===== config.mk =====
export PLATFORM = asap7
export DESIGN_NAME = scan_decoder
export DESIGN_NICKNAME = d
export VERILOG_FILES = /design/src/rtl/scan_decoder.sv
export SDC_FILE = /design/constraint.sdc
export NUM_CORES = 1
export LEC_CHECK = 0
export ABC_CLOCK_PERIOD_IN_PS = 440
export BUFFER_PORTS_ARGS = -buffer_cell BUFx2_ASAP7_75t_R
export CORE_AREA = 1.2 1.2 8.7 8.9
export CORNER = TC
export CTS_CLUSTER_SIZE = 10
export DETAILED_ROUTE_END_ITERATION = 16
export DIE_AREA = 0 0 9.9 10.1
export GPL_TIMING_DRIVEN = 0
export PLACE_DENSITY = 0.71
export REMOVE_ABC_BUFFERS = 1
export SLEW_MARGIN = 20
export SYNTH_ARGS = -nofsm -noshare
export SYNTH_HDL_FRONTEND = slang
export SYNTH_SLANG_ARGS = --single-unit

===== constraint.sdc =====
# times in ps, capacitances in fF
create_clock -name clk -period 440 [get_ports clk]
set_input_delay 44 -clock clk [delete_from_list [all_inputs] [get_ports clk]]
set_output_delay 44 -clock clk [all_outputs]
set_load 5 [all_outputs]

===== src/rtl/scan_decoder.sv =====
// Registered N-to-2^N decoder with one-hot, thermometer, clear and auto-scan modes.
// Commands enter through a valid/ready handshake and are taken only while idle.
module scan_decoder #(
    parameter int IN_W    = 3,
    parameter int OUT_W   = 2**IN_W,
    parameter int DWELL_W = 8
) (
    input  logic               clk,
    input  logic               rst_n,
    input  logic               in_valid,
    output logic               in_ready,
    input  logic [1:0]         mode,
    input  logic [IN_W-1:0]    inp,
    input  logic [DWELL_W-1:0] dwell,
    input  logic               stop,
    output logic [OUT_W-1:0]   out,
    output logic               out_valid,
    output logic [IN_W-1:0]    scan_idx,
    output logic               scan_wrap
);

    localparam logic [0:0] IDLE = 1'b0;
    localparam logic [0:0] SCAN = 1'b1;

    localparam logic [1:0] MODE_ONEHOT = 2'b00;
    localparam logic [1:0] MODE_THERM  = 2'b01;
    localparam logic [1:0] MODE_SCAN   = 2'b10;
    localparam logic [1:0] MODE_CLEAR  = 2'b11;

    localparam logic [IN_W-1:0] LAST_IDX = IN_W'(OUT_W - 1);

    function automatic logic [OUT_W-1:0] onehot_f(input logic [IN_W-1:0] idx);
        onehot_f = OUT_W'(1) << idx;
    endfunction

    // Bits [idx:0] set; idx = OUT_W-1 yields all ones.
    function automatic logic [OUT_W-1:0] therm_f(input logic [IN_W-1:0] idx);
        logic [OUT_W-1:0] r;
        r = {OUT_W{1'b0}};
        for (int i = 0; i < OUT_W; i++) begin
            r[i] = (i <= int'(idx)) ? 1'b1 : 1'b0;
        end
        therm_f = r;
    endfunction

    logic [0:0]         state_r,     state_s;
    logic [OUT_W-1:0]   out_r,       out_s;
    logic               out_valid_r, out_valid_s;
    logic [IN_W-1:0]    scan_idx_r,  scan_idx_s;
    logic               scan_wrap_r, scan_wrap_s;
    logic [DWELL_W-1:0] cnt_r,       cnt_s;
    logic [DWELL_W-1:0] dwell_r,     dwell_s;
    logic               accept_s;
    logic [IN_W-1:0]    idx_inc_s;

    // Handshake: ready purely from the state register.
    always_comb begin
        in_ready  = (state_r == IDLE) ? 1'b1 : 1'b0;
        accept_s  = in_valid & in_ready;
        idx_inc_s = scan_idx_r + IN_W'(1);
    end

    // Next-state and next-output computation.
    always_comb begin
        state_s     = state_r;
        out_s       = out_r;
        out_valid_s = out_valid_r;
        scan_idx_s  = scan_idx_r;
        scan_wrap_s = 1'b0;
        cnt_s       = cnt_r;
        dwell_s     = dwell_r;
        case (state_r)
            IDLE: begin
                if (accept_s) begin
                    case (mode)
                        MODE_ONEHOT: begin
                            out_s       = onehot_f(inp);
                            out_valid_s = 1'b1;
                        end
                        MODE_THERM: begin
                            out_s       = therm_f(inp);
                            out_valid_s = 1'b1;
                        end
                        MODE_SCAN: begin
                            out_s       = onehot_f(inp);
                            out_valid_s = 1'b1;
                            scan_idx_s  = inp;
                            cnt_s       = dwell;
                            dwell_s     = dwell;
                            state_s     = SCAN;
                        end
                        MODE_CLEAR: begin
                            out_s       = {OUT_W{1'b0}};
                            out_valid_s = 1'b0;
                        end
                        default: begin
                            out_s       = out_r;
                            out_valid_s = out_valid_r;
                        end
                    endcase
                end else begin
                    state_s = IDLE;
                end
            end
            SCAN: begin
                // Stop outranks an advance, so a colliding wrap never pulses.
                if (stop) begin
                    out_s       = {OUT_W{1'b0}};
                    out_valid_s = 1'b0;
                    scan_idx_s  = {IN_W{1'b0}};
                    cnt_s       = {DWELL_W{1'b0}};
                    state_s     = IDLE;
                end else if (cnt_r != {DWELL_W{1'b0}}) begin
                    cnt_s = cnt_r - DWELL_W'(1);
                end else begin
                    scan_idx_s  = idx_inc_s;
                    out_s       = onehot_f(idx_inc_s);
                    cnt_s       = dwell_r;
                    scan_wrap_s = (scan_idx_r == LAST_IDX) ? 1'b1 : 1'b0;
                end
            end
            default: begin
                state_s     = IDLE;
                out_s       = {OUT_W{1'b0}};
                out_valid_s = 1'b0;
                scan_idx_s  = {IN_W{1'b0}};
                cnt_s       = {DWELL_W{1'b0}};
            end
        endcase
    end

    // State and output registers.
    always_ff @(posedge clk or negedge rst_n) begin
        if (!rst_n) begin
            state_r     <= IDLE;
            out_r       <= {OUT_W{1'b0}};
            out_valid_r <= 1'b0;
            scan_idx_r  <= {IN_W{1'b0}};
            scan_wrap_r <= 1'b0;
            cnt_r       <= {DWELL_W{1'b0}};
            dwell_r     <= {DWELL_W{1'b0}};
        end else begin
            state_r     <= state_s;
            out_r       <= out_s;
            out_valid_r <= out_valid_s;
            scan_idx_r  <= scan_idx_s;
            scan_wrap_r <= scan_wrap_s;
            cnt_r       <= cnt_s;
            dwell_r     <= dwell_s;
        end
    end

    assign out       = out_r;
    assign out_valid = out_valid_r;
    assign scan_idx  = scan_idx_r;
    assign scan_wrap = scan_wrap_r;

    scan_decoder_chk #(
        .OUT_W (OUT_W)
    ) u_chk (
        .clk       (clk),
        .rst_n     (rst_n),
        .in_ready  (in_ready),
        .out       (out_r),
        .out_valid (out_valid_r),
        .scan_wrap (scan_wrap_r)
    );

endmodule

// Structural invariants of the decoder outputs.
module scan_decoder_chk #(
    parameter int OUT_W = 8
) (
    input logic             clk,
    input logic             rst_n,
    input logic             in_ready,
    input logic [OUT_W-1:0] out,
    input logic             out_valid,
    input logic             scan_wrap
);

    a_wrap_shows_zero: assert property (@(posedge clk) disable iff (!rst_n)
        scan_wrap |-> (out == OUT_W'(1)));

    a_scan_onehot: assert property (@(posedge clk) disable iff (!rst_n)
        !in_ready |-> ($onehot(out) && out_valid));

    a_invalid_is_zero: assert property (@(posedge clk) disable iff (!rst_n)
        !out_valid |-> (out == {OUT_W{1'b0}}));

endmodule


===== asap7_excerpts/config.mk =====
# Some lines of asap7/config.mk
# A value set with ?= is a default, which the design's own settings replace.
export DONT_USE_CELLS          = *x1p*_ASAP7* *xp*_ASAP7*
export DONT_USE_CELLS          += SDF* ICG*
export IO_PLACER_H             ?= M4
export IO_PLACER_V             ?= M5
export PLACE_DENSITY ?= 0.60
export MIN_ROUTING_LAYER       ?= M2
export MIN_CLK_ROUTING_LAYER   ?= M4
export MAX_ROUTING_LAYER       ?= M7

===== asap7_excerpts/tech.lef =====
# Some lines of asap7/lef/asap7_tech_1x_201209.lef
LAYER M1
  TYPE ROUTING ;
  DIRECTION VERTICAL ;
  PITCH 0.036 ;
  WIDTH 0.018 ;
END M1
LAYER M2
  TYPE ROUTING ;
  DIRECTION HORIZONTAL ;
  WIDTH 0.018 ;
  PITCH 0.045 0.036 ;
END M2
LAYER M3
  TYPE ROUTING ;
  DIRECTION VERTICAL ;
  PITCH 0.036 ;
  WIDTH 0.018 ;
END M3
LAYER M4
  TYPE ROUTING ;
  DIRECTION HORIZONTAL ;
  PITCH 0.048 ;
  WIDTH 0.024 ;
END M4
LAYER M5
  TYPE ROUTING ;
  DIRECTION VERTICAL ;
  PITCH 0.048 ;
  WIDTH 0.024 ;
END M5
LAYER M6
  TYPE ROUTING ;
  DIRECTION HORIZONTAL ;
  PITCH 0.064 ;
  WIDTH 0.032 ;
END M6
LAYER M7
  TYPE ROUTING ;
  DIRECTION VERTICAL ;
  PITCH 0.064 ;
  WIDTH 0.032 ;
  TYPE ROUTING ;
  DIRECTION VERTICAL ;
END M7
# Some lines of asap7/lef/asap7sc7p5t_28_R_1x_220121a.lef
SITE asap7sc7p5t
  CLASS CORE ;
  SIZE 0.054 BY 0.270 ;
END asap7sc7p5t

===== asap7_excerpts/setRC.tcl =====
# Some lines of asap7/setRC.tcl
# kohm/um and fF/um, for estimates until the routed wires are extracted.
set_layer_rc -layer M2 -resistance 4.62311E-02 -capacitance 1.84542E-01
set_layer_rc -layer M3 -resistance 3.63251E-02 -capacitance 1.53955E-01
set_layer_rc -layer M4 -resistance 2.03083E-02 -capacitance 1.89434E-01
set_layer_rc -layer M5 -resistance 1.93005E-02 -capacitance 1.71593E-01
set_layer_rc -layer M6 -resistance 1.18619E-02 -capacitance 1.76146E-01
set_layer_rc -layer M7 -resistance 1.25311E-02 -capacitance 1.47030E-01
set_wire_rc -signal -resistance 3.23151E-02 -capacitance 1.73323E-01
set_wire_rc -clock -resistance 5.13971E-02 -capacitance 1.44549E-01

===== asap7_excerpts/cells.lib =====
/* Parts of the Liberty data used for synthesis and timing (excerpt, values as in the source).
   Cells: for some kinds of gate, the type with the most instances after synthesis of the first run.
   It also covers part of the worst setup path after synthesis of the first run. Some of that path's
   arcs have their delay table, with only the index points near the path's slews and loads. Of an
   arc's conditions, only those that set its delay on the path are kept. Further tables are
   examples, with their first few index points only. Units and nominal conditions, the same in each
   file, are given once. Everything else is left out. */
/* asap7/lib/NLDM/asap7sc7p5t_AO_RVT_TT_nldm_211120.lib.gz */
library (asap7sc7p5t_AO_RVT_TT_nldm_211120) {
  delay_model : table_lookup;
  capacitive_load_unit (1,ff);
  leakage_power_unit : "1pW";
  time_unit : "1ps";
  voltage_unit : "1V";
  nom_temperature : 25;
  nom_voltage : 0.7;
  operating_conditions (PVT_0P7V_25C) {
    process : 1;
    temperature : 25;
    voltage : 0.7;
  }
  lu_table_template (delay_template_7x7_x1) {
    variable_1 : input_net_transition;
    variable_2 : total_output_net_capacitance;
  }
  cell (AO21x1_ASAP7_75t_R) {
    area : 0.08748;
    leakage_power () {
      value : 121.333;
    }
    pin (Y) {
      direction : output;
      function : "(A1 * A2) + (B)";
    }
    pin (A1) {
      direction : input;
      capacitance : 0.556025;
      rise_capacitance : 0.556025;
      fall_capacitance : 0.547479;
    }
    pin (A2) {
      direction : input;
      capacitance : 0.57002;
      rise_capacitance : 0.57002;
      fall_capacitance : 0.56961;
    }
    pin (B) {
      direction : input;
      capacitance : 0.570737;
      rise_capacitance : 0.56451;
      fall_capacitance : 0.570737;
    }
  }
  cell (AO221x1_ASAP7_75t_R) {
    area : 0.1458;
    pin (Y) {
      direction : output;
      function : "(A1 * A2) + (B1 * B2) + (C)";
      timing () {
        related_pin : "C";
        timing_sense : positive_unate;
        timing_type : combinational;
        when : "(A1 * !A2 * !B1 * !B2)";
        cell_rise (delay_template_7x7_x1) {
          index_1 ("5, 10, 20, 40");
          index_2 ("0.72, 1.44, 2.88");
          values ( \
            "17.7606, 21.0098, 26.9605", \
            "19.5392, 22.7839, 28.7486", \
            "22.9005, 26.1287, 32.0901", \
            "28.5142, 31.8007, 37.8167" \
          );
        }
      }
    }
    pin (A1) {
      direction : input;
      capacitance : 0.47191;
      rise_capacitance : 0.464921;
      fall_capacitance : 0.47191;
    }
    pin (A2) {
      direction : input;
      capacitance : 0.437606;
      rise_capacitance : 0.435392;
      fall_capacitance : 0.437606;
    }
    pin (B1) {
      direction : input;
      capacitance : 0.517836;
      rise_capacitance : 0.517645;
      fall_capacitance : 0.517836;
    }
    pin (B2) {
      direction : input;
      capacitance : 0.484954;
      rise_capacitance : 0.484954;
      fall_capacitance : 0.479405;
    }
    pin (C) {
      direction : input;
      capacitance : 0.481658;
      rise_capacitance : 0.475252;
      fall_capacitance : 0.481658;
    }
  }
}
/* asap7/lib/NLDM/asap7sc7p5t_INVBUF_RVT_TT_nldm_220122.lib.gz */
library (asap7sc7p5t_INVBUF_RVT_TT_nldm_211120) {
  lu_table_template (delay_template_7x7_x1) {
    variable_1 : input_net_transition;
    variable_2 : total_output_net_capacitance;
  }
  cell (BUFx2_ASAP7_75t_R) {
    area : 0.0729;
    pin (Y) {
      direction : output;
      function : "A";
      timing () {
        related_pin : "A";
        timing_sense : positive_unate;
        timing_type : combinational;
        cell_rise (delay_template_7x7_x1) {
          index_1 ("10, 20, 40, 80");
          index_2 ("1.44, 2.88, 5.76, 11.52");
          values ( \
            "18.9382, 22.2233, 28.3809, 39.8884", \
            "22.2077, 25.515, 31.5351, 43.0399", \
            "27.6291, 31.04, 37.1229, 48.6769", \
            "34.9755, 38.488, 44.615, 56.2311" \
          );
        }
      }
    }
    pin (A) {
      direction : input;
      capacitance : 0.534279;
      rise_capacitance : 0.534279;
      fall_capacitance : 0.53423;
    }
  }
  cell (INVx1_ASAP7_75t_R) {
    area : 0.04374;
    leakage_power () {
      value : 51.1588;
    }
    pin (Y) {
      direction : output;
      function : "!A";
    }
    pin (A) {
      direction : input;
      capacitance : 0.619928;
      rise_capacitance : 0.619928;
      fall_capacitance : 0.619647;
    }
  }
}
/* asap7/lib/NLDM/asap7sc7p5t_OA_RVT_TT_nldm_211120.lib.gz */
library (asap7sc7p5t_OA_RVT_TT_nldm_211120) {
  power_lut_template (power_template_7x7_x1) {
    variable_1 : input_transition_time;
    variable_2 : total_output_net_capacitance;
  }
  cell (OA21x2_ASAP7_75t_R) {
    area : 0.10206;
    leakage_power () {
      value : 177.822;
    }
    pin (Y) {
      direction : output;
      function : "(A1 * B) + (A2 * B)";
      internal_power () {
        related_pin : "B";
        when : "(!A1 * A2)";
        rise_power (power_template_7x7_x1) {
          index_1 ("5, 10");
          index_2 ("1.44, 2.88, 5.76");
          values ( \
            "0.171632, 0.179926, 0.188341", \
            "0.167973, 0.176017, 0.184647" \
          );
        }
      }
    }
    pin (A1) {
      direction : input;
      capacitance : 0.554684;
      rise_capacitance : 0.547145;
      fall_capacitance : 0.554684;
    }
    pin (A2) {
      direction : input;
      capacitance : 0.584891;
      rise_capacitance : 0.583924;
      fall_capacitance : 0.584891;
    }
    pin (B) {
      direction : input;
      capacitance : 0.572654;
      rise_capacitance : 0.572654;
      fall_capacitance : 0.565111;
    }
  }
}
/* asap7/lib/NLDM/asap7sc7p5t_SEQ_RVT_TT_nldm_220123.lib */
library (asap7sc7p5t_SEQ_RVT_TT_nldm_220123) {
  lu_table_template (delay_template_7x7) {
    variable_1 : input_net_transition;
    variable_2 : total_output_net_capacitance;
  }
  power_lut_template (passive_power_template_7x1) {
    variable_1 : input_transition_time;
  }
  cell (DFFASRHQNx1_ASAP7_75t_R) {
    area : 0.37908;
    leakage_power () {
      value : 288.555;
    }
    pin (QN) {
      direction : output;
      function : "IQN";
      timing () {
        related_pin : "CLK";
        timing_sense : non_unate;
        timing_type : rising_edge;
        cell_rise (delay_template_7x7) {
          index_1 ("5, 10");
          index_2 ("5.76, 11.52, 23.04");
          values ( \
            "79.1087, 103.387, 149.391", \
            "80.8384, 105.117, 151.12" \
          );
        }
      }
    }
    pin (CLK) {
      direction : input;
      capacitance : 0.462899;
      rise_capacitance : 0.462899;
      fall_capacitance : 0.461096;
      internal_power () {
        when : "(!D * !RESETN * !SETN * !QN)";
        rise_power (passive_power_template_7x1) {
          index_1 ("5, 10, 20");
          values ( \
            "0.267014, 0.264108, 0.259228" \
          );
        }
      }
    }
    pin (D) {
      direction : input;
      capacitance : 0.561679;
      rise_capacitance : 0.561679;
      fall_capacitance : 0.558755;
    }
    pin (RESETN) {
      direction : input;
      capacitance : 0.73979;
      rise_capacitance : 0.73979;
      fall_capacitance : 0.737324;
    }
    pin (SETN) {
      direction : input;
      capacitance : 1.07945;
      rise_capacitance : 1.07724;
      fall_capacitance : 1.07945;
    }
    ff (IQN,IQNN) {
      clear : "!SETN";
      clocked_on : "CLK";
      next_state : "!D";
      preset : "!RESETN";
    }
  }
}
/* asap7/lib/NLDM/asap7sc7p5t_SIMPLE_RVT_TT_nldm_211120.lib.gz */
library (asap7sc7p5t_SIMPLE_RVT_TT_nldm_211120) {
  lu_table_template (delay_template_7x7_x1) {
    variable_1 : input_net_transition;
    variable_2 : total_output_net_capacitance;
  }
  cell (AND2x2_ASAP7_75t_R) {
    area : 0.08748;
    pin (Y) {
      direction : output;
      function : "(A * B)";
      timing () {
        related_pin : "B";
        timing_sense : positive_unate;
        timing_type : combinational;
        cell_rise (delay_template_7x7_x1) {
          index_1 ("10, 20, 40");
          index_2 ("1.44, 2.88, 5.76");
          values ( \
            "21.042, 24.6474, 30.9179", \
            "24.0901, 27.6689, 33.958", \
            "29.1856, 32.8519, 39.2134" \
          );
        }
      }
    }
    pin (A) {
      direction : input;
      capacitance : 0.483326;
      rise_capacitance : 0.483326;
      fall_capacitance : 0.470103;
    }
    pin (B) {
      direction : input;
      capacitance : 0.526322;
      rise_capacitance : 0.526025;
      fall_capacitance : 0.526322;
    }
  }
  cell (AND4x1_ASAP7_75t_R) {
    area : 0.10206;
    pin (Y) {
      direction : output;
      function : "(A * B * C * D)";
      timing () {
        related_pin : "A";
        timing_sense : positive_unate;
        timing_type : combinational;
        cell_rise (delay_template_7x7_x1) {
          index_1 ("20, 40, 80");
          index_2 ("0.72, 1.44");
          values ( \
            "30.1695, 34.3027", \
            "35.3455, 39.5415", \
            "42.5399, 46.7576" \
          );
        }
      }
    }
    pin (A) {
      direction : input;
      capacitance : 0.59462;
      rise_capacitance : 0.593463;
      fall_capacitance : 0.59462;
    }
    pin (B) {
      direction : input;
      capacitance : 0.552521;
      rise_capacitance : 0.552521;
      fall_capacitance : 0.541169;
    }
    pin (C) {
      direction : input;
      capacitance : 0.549304;
      rise_capacitance : 0.549304;
      fall_capacitance : 0.53609;
    }
    pin (D) {
      direction : input;
      capacitance : 0.567779;
      rise_capacitance : 0.567779;
      fall_capacitance : 0.554802;
    }
  }
}

Yosys cells after proc, flatten, opt, wreduce, memory -nomap -nowiden
Index checks and enable logic that the tools add are counted.
{"block": "word_totals", "elab_cells": 72, "output_inout_bits": 14, "reg_bits": 30}
{"block": "classes", "shifts": 2, "n_lt_le_gt_ge": 7, "eq_ne": 8, "muxes": 35, "n_bitwise": 2, "n_addsub": 2, "n_reduce_logical": 9}
{"operator": "8-bit two-way mux", "count": 7}
{"operator": "8-bit case mux with 2 select lines", "count": 2}
{"operator": "8-bit case mux with 3 select lines", "count": 1}
{"operator": "1-bit two-way mux", "count": 17}
{"operator": "1-bit by 3-bit left shift with 8-bit output, first input constant", "count": 2}
{"operator": "3-bit <= comparator, first input constant", "count": 4}
{"operator": "3-bit two-way mux", "count": 4}
{"operator": "8-bit nonzero test", "count": 1}
{"operator": "8-bit by 1-bit subtractor with 8-bit output, second input constant", "count": 1}
{"operator": "2-bit by 3-bit <= comparator with 1-bit output, first input constant", "count": 2}
{"operator": "1-bit case mux with 2 select lines", "count": 3}
{"operator": "3-bit case mux with 2 select lines", "count": 1}
{"operator": "2-bit AND reduction", "count": 3}
{"operator": "3-bit AND reduction", "count": 2}
{"operator": "2-bit equality test, second input constant", "count": 2}
{"operator": "2-bit inequality test, second input constant", "count": 2}
{"operator": "3-bit by 1-bit adder with 3-bit output, second input constant", "count": 1}
{"operator": "3-bit equality test, second input constant", "count": 1}
{"operator": "1-bit by 3-bit <= comparator with 1-bit output, first input constant", "count": 1}
{"operator": "3-bit inequality test, second input constant", "count": 1}
{"operator": "3-bit OR reduction", "count": 1}
{"operator": "2-bit by 1-bit equality test with 1-bit output, second input constant", "count": 1}
{"operator": "2-bit zero test", "count": 1}
{"operator": "2-bit by 1-bit inequality test with 1-bit output, second input constant", "count": 1}
{"operator": "3 further kinds", "count": 3}

Longest topological paths before layout
Gate-level depths: netlist of the first run.
{"block": "depth", "ltp_word": 5, "mapped_depth": 6}

Worst setup path before layout of the first run
Ideal clock, no wire load.
{"block": "synth_timing", "path_type": "register -> register", "startpoint": "register state_r", "endpoint": "register cnt_r[6]", "stages_incl_launch_ff": 6, "t_arrival_ps": 236.9, "period_less_slack_ps": 258.2, "setup_ps": 21.3, "n_path_buf": 2, "path_slack_ps": 181.8, "cell_sequence": "DFFASRHQNx1 -> BUFx2 -> AND4x1 -> BUFx2 -> AND2x2 -> AO221x1"}
{"block": "synth_via", "elab_chain_len": 4, "word_cells_on_any_way": 7, "classes_between": "eq/ne: 2; mux: 2; bitwise: 2; reduce/logical: 1"}
{"item": "start, declared", "line": "46", "rtl": "logic [0:0] state_r, state_s;"}
{"item": "start signal, assigned", "line": "143", "rtl": "state_r <= state_s;"}
{"item": "1-bit two-way mux", "line": "58", "rtl": "in_ready = (state_r == IDLE) ? 1'b1 : 1'b0;"}
{"item": "1-bit AND", "line": "59", "rtl": "accept_s = in_valid & in_ready;"}
{"item": "2-bit inequality test (no source line)"}
{"item": "2-bit AND reduction (no source line)"}
{"item": "end signal, assigned", "line": "140", "rtl": "cnt_r <= {DWELL_W{1'b0}};"}
{"item": "end signal, assigned", "line": "148", "rtl": "cnt_r <= cnt_s;"}
{"item": "end, declared", "line": "51", "rtl": "logic [DWELL_W-1:0] cnt_r, cnt_s;"}
Several ways; a longest one is shown, not always the timed one.
A chain may end at the register's enable or synchronous reset.

Worst setup path in the final report of the first run
{"block": "layout_timing", "startpoint": "register state_r", "endpoint": "register scan_idx_r[1], in the netlist scan_idx[1]"}
{"block": "layout_via", "elab_chain_len": 4, "word_cells_on_any_way": 8, "classes_between": "eq/ne: 3; mux: 2; bitwise: 2; reduce/logical: 1"}
{"item": "1-bit two-way mux", "line": "58"}
{"item": "1-bit AND", "line": "59"}
{"item": "2-bit inequality test (no source line)"}
{"item": "3-bit AND reduction (no source line)"}
{"item": "end signal, assigned", "line": "138", "rtl": "scan_idx_r <= {IN_W{1'b0}};"}
{"item": "end signal, assigned", "line": "146", "rtl": "scan_idx_r <= scan_idx_s;"}
{"item": "end, declared", "line": "49", "rtl": "logic [IN_W-1:0] scan_idx_r, scan_idx_s;"}
Several ways; a longest one is shown, not always the timed one.

Use of the excerpt's cells after synthesis of the first run
{"lib_cell": "INVx1", "count": 31, "area_um2": 1.356}
{"lib_cell": "DFFASRHQNx1", "count": 30, "area_um2": 11.372}
{"lib_cell": "AO21x1", "count": 24, "area_um2": 2.100}
{"lib_cell": "OA21x2", "count": 23, "area_um2": 2.347}
{"lib_cell": "AND2x2", "count": 10, "area_um2": 0.875}
{"lib_cell": "BUFx2", "count": 7, "area_um2": 0.510}
{"lib_cell": "AO221x1", "count": 3, "area_um2": 0.437}
{"lib_cell": "AND4x1", "count": 3, "area_um2": 0.306}
{"lib_cell": "other types (22)", "count": 70, "area_um2": 7.465}
{"lib_cell": "all cells", "count": 201, "area_um2": 26.769}

Slew, load and delay along the worst setup path after synthesis of the first run
Ideal clock, no wire load.
{"block": "synth_launch", "path_type": "register -> register", "launch_clock_arrival_ps": 0.0}
{"lib_cell": "DFFASRHQNx1", "arc": "CLK->QN", "edges": "rise->rise", "input_transition_ps": 0.0, "load_fF": 7.61, "cell_delay_ps": 85.2}
{"lib_cell": "BUFx2", "arc": "A->Y", "edges": "rise->rise", "input_transition_ps": 78.5, "load_fF": 6.36, "cell_delay_ps": 45.5}
{"lib_cell": "AND4x1", "arc": "A->Y", "edges": "rise->rise", "input_transition_ps": 33.0, "load_fF": 0.53, "cell_delay_ps": 32.5}
{"lib_cell": "BUFx2", "arc": "A->Y", "edges": "rise->rise", "input_transition_ps": 13.4, "load_fF": 5.72, "cell_delay_ps": 29.4}
{"lib_cell": "AND2x2", "arc": "B->Y", "edges": "rise->rise", "input_transition_ps": 28.7, "load_fF": 1.04, "cell_delay_ps": 25.3}
{"lib_cell": "AO221x1", "arc": "C->Y", "edges": "rise->rise", "input_transition_ps": 10.6, "load_fF": 0.56, "cell_delay_ps": 19.0}
{"block": "synth_capture", "t_arrival_ps": 236.9, "t_required_ps": 418.7, "path_slack_ps": 181.8}

==> flow_summary_export.csv, run 1 <==
group,metric,value,unit
global_route,grt_pass1_vias,1888,
cells_and_area,fillers,317,
clock_network,clk_path_buf_depth,2,
power_and_ir_drop,powerDensity,8229,nW/um^2
synth,ys_seq_elements,30,
floorplan,die_w,9.900,um
power_and_ir_drop,irDropWorstVdd,0.001494,V
clock_network,cts_tree,"built",
cells_and_area,final_common_cell,"BUFx2",
clock_network,cts.reportedPaths.clkPinSlew,29,ps
clock_network,insertion_delay,51,ps
cells_and_area,multi_input_area,13.14,sq um
power_and_ir_drop,leakage,20.49,nW
floorplan,io_pins,31,
power_and_ir_drop,netSwitchingFraction,36.70,%
synth,synthSimpleGateAreaFrac,17.59,%
worst_setup_path,crit_type,"flip-flop to flip-flop",
worst_setup_path,cp.arrival,386,ps
worst_setup_path,path_max_fanout,23,
clock_network,numCtsBuffers,5,
drt,drt_iter0_drc,58,
floorplan,start_util,49.28,%
drt,num_vias,2072,
floorplan,core,54.33,sq um
floorplan,rows,27,
min_path,holdPathStages,2,
synth,avgSynthCellArea,0.1332,sq um
drt,firstDrtPassIters,2,
sta,min_period,340.1,ps
cells_and_area,diodes,0,
clock_network,hold_buffers,0,
drt,wl_m3,252,um
drt,wl_m4,58,um
status,status,"completed",
sta,max_slew.worst_pin.slew,164.8,ps
sta,fin_crit_sh,77.29,%
place,hpwl,372.5,um
worst_setup_path,reg2reg_from,"state_r",
sta,hold-worst-slack,12.01,ps
power_and_ir_drop,internal-power,0.1654,mW
synth,ys_seq_area_share,42.48,%
synth,synth_adder_area_share,0,%
min_path,min_to,"dwell_r[5]",
drt,drt-vias-per-instance,6.641,
cells_and_area,fin_area,31.76,sq um
sta,maxSlewViolCount,0,
worst_setup_path,reg2reg_to,"scan_idx[1]",
cells_and_area,layout_common_cells,"36 x BUFx2, 31 x INVx1, 30 x DFFASRHQNx1, 30 x TIEHIx1, 24 x AO21x1",
sta,setup_violations,0,
place,placed_cell_area,30.94,sq um
drt,drcViolationCount,0,
clock_network,h-tree-depth,2,
drt,wl_per_cell,1.715,um
power_and_ir_drop,seq_power_share,40.3,%
sta,clock.fmax,2941,MHz
drt,drt-m2-wl,205,um
place,place_worst_setup_slack,105.9,ps
power_and_ir_drop,clkPwrFrac,22.6,%
floorplan,die_y,10.10,um
sta,fin_skew,4.102,ps
sta,rsz0062_at_grt,"no",
synth,syn_area,26.77,sq um
floorplan,die_area,99.99,sq um
run,drv_cap,0,
synth,synth-compound-area-share,29.08,%
clock_network,root_buffer,"BUFx2",
worst_setup_path,worst-r2r-setup-slack,100,ps
sta,timing.final.hold_violations,0,
synth,ys.flop_type,"DFFASRHQNx1",
cells_and_area,area_growth,18.63,%
synth,synth_xor_area_share,2.397,%
worst_setup_path,end_kind,"flip-flop",
place,place.gp.congestion,0.5290,
sta,layout_setup_ws,99.93,ps
worst_setup_path,crit_path_start_kind,"flip-flop",
synth,yosysWarnings,1,
synth,synth_cell_type_count,30,
worst_setup_path,cp_data_required_time,486,ps
min_path,worstHoldStart,"dwell[5]",
clock_network,clkSinkCount,30,
global_route,grt_max_degree,31,
clock_network,cts_resized,0,
clock_network,cts_setup_buffers,0,
global_route,grt_overflow,0,
synth,synth_comb_area_leader,"compound AO/OA/AOI/OAI gates",
drt,wl,535,um
power_and_ir_drop,power_switching,0.09592,mW
sta,setup_tns,0,ps
power_and_ir_drop,p_comb_share,37.1,%
drt,ant_nets,0,
global_route,grt_pass1_wl,864,um
place,io_buffers,30,
min_path,hold_path.class,"input pin to flip-flop",
synth,synthArstFlopShare,100.0,%
synth,syn_inst,201,
global_route,track_usage,6.735,%
cells_and_area,seqCellArea,11.37,sq um
cells_and_area,drive_above_1_share,33.33,%
sta,slew_headroom,48.50,%
worst_setup_path,rr_worst_depth,4,
cells_and_area,finalNetCount,274,
==> routing by layer <==
metal	vias to the layer above	share of wire, %	GRT usage, %
M7	-	0	0
M2	1128	38	15.15
M5	0	3.4	1.965
M4	28	11	2.621
M3	135	47	13.18
M6	0	0	0
M1	781	-	-
==> kinds of logic after synthesis <==
| family | Yosys count |
|---|---|
| buffers and inverters | 41 |
| other | 1 |
| xor gates and xnor gates | 4 |
| and+or+nand+nor | 52 |
| DFF | 30 |
| AOI/OAI and AO/OA | 73 |
==> final cells by class <==
type	count	area share [%]
inverter	31	4.270
tie	30	4.132
clock buffer	8	2.571
sequential	30	35.81
timing repair buffer	30	6.887
multi-input combinational	129	41.37
tap	54	4.959
==> cells in the mapped netlist, types with 4 or more instances <==
cell type	instances	area (sq um)
BUFx2	7	0.5103
AND2x2	10	0.8748
OA211x2	6	0.6998
DFFASRHQNx1	30	11.37
AND3x1	8	0.6998
XNOR2x2	4	0.6415
NAND2x1	14	1.225
OA21x2	23	2.347
OR3x1	4	0.3499
AO32x1	7	0.8165
NOR2x1	7	0.6124
AO21x1	24	2.100
INVx1	31	1.356
==> registers in the layout, indices dropped and copies added (netlist names) <==
register and flops:
scan_idx 3, cnt_r 8, scan_wrap 1, out 8
out_valid 1, state_r 1, dwell_r 8
==> critical path: stages (launching register included) <==
cell	delay [ps]
DFFASRHQNx1	131
NOR2x1	95
AND2x2	46
AO221x1	31
AO32x1	30
==> worst max-delay path by stage <==
stage / start / end / slack, ps / cells after the start
2_1_floorplan: state_r / cnt_r[3] / 121 / 4
3_3_place_gp: state_r / scan_idx[1] / 106 / 4
3_5_place_dp: state_r / cnt_r[3] / 106 / 4
4_1_cts: state_r / scan_idx[1] / 103 / 4
5_1_grt: state_r / scan_idx[1] / 86 / 4
6_report: state_r / scan_idx[1] / 100 / 4
==> through the flow <==
step                cells  util [%]  power (mW)
finish                312     58.45      0.2613
global route          312     58.45      0.2698
CTS                   312     58.45      0.2618
detailed placement    304     56.95      0.2042
global placement      304     56.95      0.2034
floorplan             220         -      0.1822
==> power groups by stage <==
stage	clock network [mW]	registers (mW)	logic, mW
after floorplan	0	0.105	0.0768
after global placement	0	0.107	0.0961
after detailed placement	0	0.108	0.0966
after CTS	0.0594	0.105	0.0969
after global routing	0.0617	0.107	0.102
final	0.0590	0.105	0.0970
No activity file was read; power rests on OpenSTA's default activity.
==> run 2: changes to the inputs <==
Settings changed: ABC_AREA from default to 1, ABC_CLOCK_PERIOD_IN_PS 440 to 330, CORE_AREA 1.2 1.2 8.7 8.9 to 1.2 1.2 9 9.2, DIE_AREA 0 0 9.9 10.1 to 0 0 10.2 10.4, PLACE_DENSITY 0.71 to 0.7.
Clock period 440 ps to 330 ps, I/O delays scaled along.
==> run 2 against run 1 <==
Net effect:
- flip-flop and latch count unchanged
- register-to-register slack worse by 60 ps
- non-clock buffer count rose by 5
- largest power group is now combinational cells
- first-iteration DRC count is 8.6% lower
- highest routed layer unchanged
- sequential power increased by 25%
- worst hold slack lost 9.2 ps
- utilization shrank 1.3 points
==> flow_summary_export.csv, run 2 <==
group,metric,value,unit
cells_and_area,finalNetCount,294,
power_and_ir_drop,leakage,22.55,nW
cells_and_area,diodes,0,
worst_setup_path,cp.arrival,321,ps
place,place.gp.congestion,0.5491,
drt,drt_iter0_drc,53,
clock_network,clkSinkCount,30,
floorplan,die_w,10.20,um
worst_setup_path,cp_data_required_time,361,ps
sta,slew_headroom,57.15,%
cells_and_area,final_common_cell,"BUFx2",
clock_network,root_buffer,"BUFx2",
power_and_ir_drop,power_switching,0.1456,mW
floorplan,die_area,106.1,sq um
synth,synth_adder_area_share,0,%
synth,synth_top_area_share,39.26,%
synth,avgSynthCellArea,0.1354,sq um
synth,syn_area,28.97,sq um
cells_and_area,area_growth,19.23,%
synth,synth-compound-area-share,31.66,%
worst_setup_path,crit_path_cell_trace,"NOR2x2 > INVx2 > AOI21x1 > OAI21x1 > OAI21x1",
synth,synth_top_area_cell,"DFFASRHQNx1",
sta,maxSlewViolCount,0,
synth,synthSimpleGateAreaFrac,17.72,%
synth,ys.flop_type,"DFFASRHQNx1",
worst_setup_path,cp_top_family,"compound AO/OA/AOI/OAI gates",
floorplan,die_y,10.40,um
synth,synthArstFlopShare,100.0,%
synth,syn_inst,214,
power_and_ir_drop,netSwitchingFraction,41.56,%
power_and_ir_drop,fin_total_pwr,0.3502,mW
global_route,track_usage,6.447,%
synth,synth_common_cells,"34 x OAI21x1, 31 x INVx1, 30 x DFFASRHQNx1",
run,drv_cap,0,
clock_network,insertion_delay,51,ps
clock_network,cts_tree,"built",
drt,drt-vias-per-instance,6.196,
global_route,grt_pass1_wl,870,um
worst_setup_path,rr_worst_depth,5,
sta,clock.fmax,3451,MHz
worst_setup_path,path_depth,5,
clock_network,h-tree-depth,2,
worst_setup_path,crit_slowest_cell,"AOI21x1",
sta,fin_skew,5.776,ps
status,status,"completed",
clock_network,numCtsBuffers,5,
sta,rsz0062_at_grt,"no",
power_and_ir_drop,p_comb_share,40.2,%
sta,setup_tns,0,ps
synth,synth_area_leaders,"DFFASRHQNx1 39%, OAI21x1 14%, AOI21x1 9.7%",
global_route,grt_max_degree,31,
synth,ys_seq_elements,30,
clock_network,cts.reportedPaths.clkPinSlew,30,ps
synth,synth_xor_area_share,2.768,%
cells_and_area,drive_above_1_share,26.26,%
drt,ant_nets,0,
min_path,holdPathStages,3,
synth,synth_cell_type_count,25,
synth,ys_seq_area_share,39.26,%
worst_setup_path,crit_type,"flip-flop to flip-flop",
drt,wl_per_cell,1.586,um
synth,post-synth-top-count-cell,"OAI21x1",
min_path,hold_path.class,"input pin to flip-flop",
sta,timing.final.hold_violations,0,
cells_and_area,layout_common_cells,"39 x BUFx2, 34 x OAI21x1, 31 x INVx1",
sta,max_slew.worst_pin.slew,137.1,ps
worst_setup_path,path_max_fanout,17,
global_route,grt_overflow,0,
synth,synth_comb_area_leader,"compound AO/OA/AOI/OAI gates",
worst_setup_path,crit_buf_inv,1,
drt,drcViolationCount,0,
sta,setup_violations,0,
drt,firstDrtPassIters,3,
floorplan,rows,29,
floorplan,io_pins,31,
global_route,grt_pass1_vias,1922,
place,io_buffers,30,
place,placed_cell_area,33.33,sq um
synth,yosysWarnings,1,
power_and_ir_drop,internal-power,0.2047,mW
sta,fin_crit_sh,87.82,%
clock_network,cts_resized,0,
power_and_ir_drop,clkPwrFrac,22.4,%
power_and_ir_drop,seq_power_share,37.5,%
worst_setup_path,crit_path_start_kind,"flip-flop",
sta,hold-worst-slack,2.807,ps
worst_setup_path,max_stage_delay,74,ps
worst_setup_path,critPathMostFrequentCell,"OAI21x1",
floorplan,start_util,47.91,%
drt,num_vias,2082,
floorplan,core,60.46,sq um
power_and_ir_drop,irDropWorstVdd,0.002930,V
place,hpwl,404,um
sta,min_period,289.8,ps
worst_setup_path,end_kind,"flip-flop",
power_and_ir_drop,powerDensity,10140,nW/um^2
clock_network,clk_path_buf_depth,2,
drt,wl,533,um
cells_and_area,fin_area,34.54,sq um
run 2: changes by cell type after synthesis, sizes merged, moves of 5 or more:
cell   change
OA21      -20
AOI21     +24
NOR2       +6
OAI21     +31
AO21       -9
INV        +5
AO32       -7
OA211      -5
run 2: worst register-to-register path: stages, from the launching register on:
cell and delay [ps]:
DFFASRHQNx1 74, NOR2x2 45, INVx2 36, AOI21x1 76, OAI21x1 29, OAI21x1 12
run 2: cell type report:
cell class | instances | area [sq um]
multi-input cells | 139 | 15.10
fillers | 377 | 25.92
inverters | 36 | 1.662
tie cells | 30 | 1.312
clock buffers | 8 | 0.8165
repair buffers | 35 | 2.581
flip-flops and latches | 30 | 11.37
well taps | 58 | 1.691
run 2: path summary, 6_finish.rpt:
check / slack [ps] / endpoint / startpoint
max: 40 / out[3] / state_r
min: 3 / cnt_r[2] / dwell[2]
max in group asynchronous: 283 / out[5] / rst_n
max reg2reg: 40 / out[3] / state_r
min in group asynchronous: 13 / dwell_r[5] / rst_n
min reg2reg: 64 / out[0] / out[0]
run 2: through the flow:
step / setup WS (ps) / util [%] / instances
6_report: 40.20 / 57.13 / 336
3_3_place_gp: -32.68 / 55.12 / 323
2_1_floorplan: -9.846 / - / 235
3_5_place_dp: -31.71 / 55.12 / 323
5_1_grt: 30.90 / 57.13 / 336
4_1_cts: 42.25 / 57.13 / 336
run 2: cells by family (layout without fill, tap and decap cells):
kind of cell	after synthesis	in the layout
AOI/OAI and AO/OA	82	82
xor gates and xnor gates	5	5
and+or+nand+nor	52	52
DFF	30	30
other	1	30
buffers and inverters	44	79
run 2: power by group through the flow:
stage	clock network [mW]	registers (mW)	logic, mW
2_1_floorplan	0	0.134	0.113
3_3_place_gp	0	0.135	0.137
3_5_place_dp	0	0.136	0.138
4_1_cts	0.0803	0.131	0.141
5_1_grt	0.0830	0.133	0.148
6_report	0.0784	0.131	0.141
run 2: metal layers:
metal / GRT usage, % / wire, um / vias to the layer above
M6: 0 / 0 / 0
M1: - / - / 804
M7: 0 / 0 / -
M4: 2.267 / 51 / 24
M2: 14.77 / 204 / 1142
M5: 2.645 / 27 / 0
M3: 12.07 / 249 / 112
run 2: what timing repair did:
action | CTS | global route
endpoints found under the hold margin | 8 | 0
hold buffers | 3 | 0
setup endpoints to repair | 12 | 0
setup buffers | 2 | 0
==> run 3: changes to the inputs <==
Settings changed: CORE_AREA 1.2 1.2 9 9.2 to 1.2 1.2 8.4 8.6, DIE_AREA 0 0 10.2 10.4 to 0 0 9.6 9.8, PLACE_DENSITY 0.7 to 0.8, RECOVER_POWER from default to 100.
==> run 3 against run 2 <==
Net effect:
- clock skew is 0.42 ps lower
- sequential power about the same
- critical path type unchanged
- utilization is 12 points higher
- sequential share of layout area rose by 0.14 points
- highest routed layer unchanged
- count of clock-buffer cells in the layout did not move
- register-to-register slack lost 17 ps
- first-iteration DRC count shrank 30%
- largest cell class unchanged
- die area decreased by 11%
==> flow_summary_export.csv, run 3 (synthesis gave the netlist of run 2 again) <==
group,metric,value,unit
floorplan,core,50.04,sq um
global_route,grt_pass1_vias,1900,
sta,min_period,307.1,ps
cells_and_area,drive_above_1_share,26.07,%
sta,timing.final.hold_violations,0,
sta,layout_setup_ws,22.85,ps
drt,firstDrtPassIters,2,
global_route,grt_max_degree,31,
sta,rsz0062_at_grt,"no",
floorplan,die_area,94.08,sq um
sta,clock.fmax,3256,MHz
cells_and_area,fillers,272,
worst_setup_path,crit_type,"flip-flop to flip-flop",
clock_network,h-tree-depth,2,
worst_setup_path,end_kind,"flip-flop",
power_and_ir_drop,powerDensity,10180,nW/um^2
clock_network,insertion_delay,52,ps
global_route,track_usage,7.474,%
cells_and_area,multi_input_area,15.05,sq um
worst_setup_path,path_max_fanout,11,
place,io_buffers,30,
cells_and_area,area_growth,18.72,%
clock_network,clk_path_buf_depth,2,
cells_and_area,finalNetCount,296,
drt,drt-vias-per-instance,6.467,
drt,ant_nets,0,
sta,max_slew.worst_pin.slew,138.1,ps
clock_network,numCtsBuffers,5,
drt,wl_m3,262,um
floorplan,start_util,57.89,%
floorplan,rows,26,
min_path,hold_path.class,"input pin to flip-flop",
run,drv_cap,0,
global_route,grt_pass1_wl,891,um
place,hpwl,399.9,um
clock_network,cts.reportedPaths.clkPinSlew,31,ps
cells_and_area,layout_common_cells,"43 x BUFx2, 34 x OAI21x1, 32 x INVx1",
power_and_ir_drop,irDropWorstVdd,0.002051,V
cells_and_area,utilization,68.74,%
drt,wl,538,um
drt,num_vias,2147,
cells_and_area,diodes,0,
cells_and_area,final_common_cell,"BUFx2",
drt,drt_iter0_drc,37,
clock_network,cts_tree,"built",
clock_network,root_buffer,"BUFx2",
drt,drcViolationCount,0,
cells_and_area,seqCellArea,11.37,sq um
worst_setup_path,cp.arrival,344,ps
worst_setup_path,crit_path_start_kind,"flip-flop",
status,status,"completed",
sta,fin_skew,5.356,ps
drt,drt-m2-wl,185,um
floorplan,io_pins,31,
floorplan,die_w,9.600,um
worst_setup_path,cp_data_required_time,367,ps
clock_network,cts_resized,0,
global_route,grt_overflow,0,
clock_network,clkSinkCount,30,
sta,slew_headroom,56.83,%
sta,setup_violations,0,
floorplan,die_y,9.800,um
place,place.gp.congestion,0.5304,
power_and_ir_drop,leakage,22.47,nW
drt,wl_per_cell,1.620,um
drt,wl_m4,67,um
sta,maxSlewViolCount,0,
place,place_worst_setup_slack,-30.01,ps
sta,fin_crit_sh,93.08,%
## run 3: layer usage
metal	vias up	GRT usage, %	share of wire [%]
M1	808	-	-
M2	1169	17.17	34
M3	146	13.92	49
M4	24	2.978	12
M5	0	2.647	4.1
M6	0	0	0
M7	-	0	0
## run 3: critical path: stages, from the launching register on
cell         delay [ps]
DFFASRHQNx1          77
BUFx2                34
BUFx2                40
AND2x2               43
AND2x2               34
INVx2                28
OAI21x1              16
AOI21x1              15
## run 3: layout make-up
| class | instances | area share [%] |
|---|---|---|
| repair buffers | 37 | 7.842 |
| well taps | 52 | 4.409 |
| flip-flops and latches | 30 | 33.06 |
| clock buffers | 8 | 2.374 |
| multi-input cells | 139 | 43.75 |
| inverters | 36 | 4.748 |
| tie cells | 30 | 3.815 |
## run 3: path summary, 6_finish.rpt
| path | start | endpoint | slack [ps] | cells after the start |
|---|---|---|---|---|
| worst min register to register | out[6] | out[6] | 64 | 3 |
| worst max register to register | state_r | cnt_r[3] | 23 | 7 |
| worst max-delay path | state_r | cnt_r[3] | 23 | 7 |
| max in group asynchronous | rst_n | out[7] | 285 | 2 |
| min in group asynchronous | rst_n | dwell_r[0] | 15 | 2 |
| worst min-delay path | in_valid | out_valid | 7 | 2 |
## run 3: timing repair
item / in CTS / in global routing
endpoints found under the setup margin: 12 / 0
setup buffers: 2 / 0
hold buffers: 2 / 3
endpoints found under the hold margin: 2 / 3
## run 3: metrics by stage
step / TNS (ps) / instance area, sq um / total power [mW] / hold slack [ps] / cells
2_1_floorplan: -102.8 / 29.45 / 0.2470 / 11.84 / 235
3_3_place_gp: -342.5 / 33.15 / 0.2724 / 59.60 / 317
3_5_place_dp: -341.3 / 33.15 / 0.2741 / 59.47 / 317
4_1_cts: 0 / 34.29 / 0.3516 / 0.1227 / 329
5_1_grt: 0 / 34.39 / 0.3629 / 3.519 / 332
6_report: 0 / 34.39 / 0.3501 / 7.071 / 332
## run 3: power by group
part / internal (mW) / switching [mW] / total [mW]
sequential: 0.111 / 0.0204 / 0.131
clock: 0.0410 / 0.0370 / 0.0780
combinational: 0.0528 / 0.0881 / 0.141
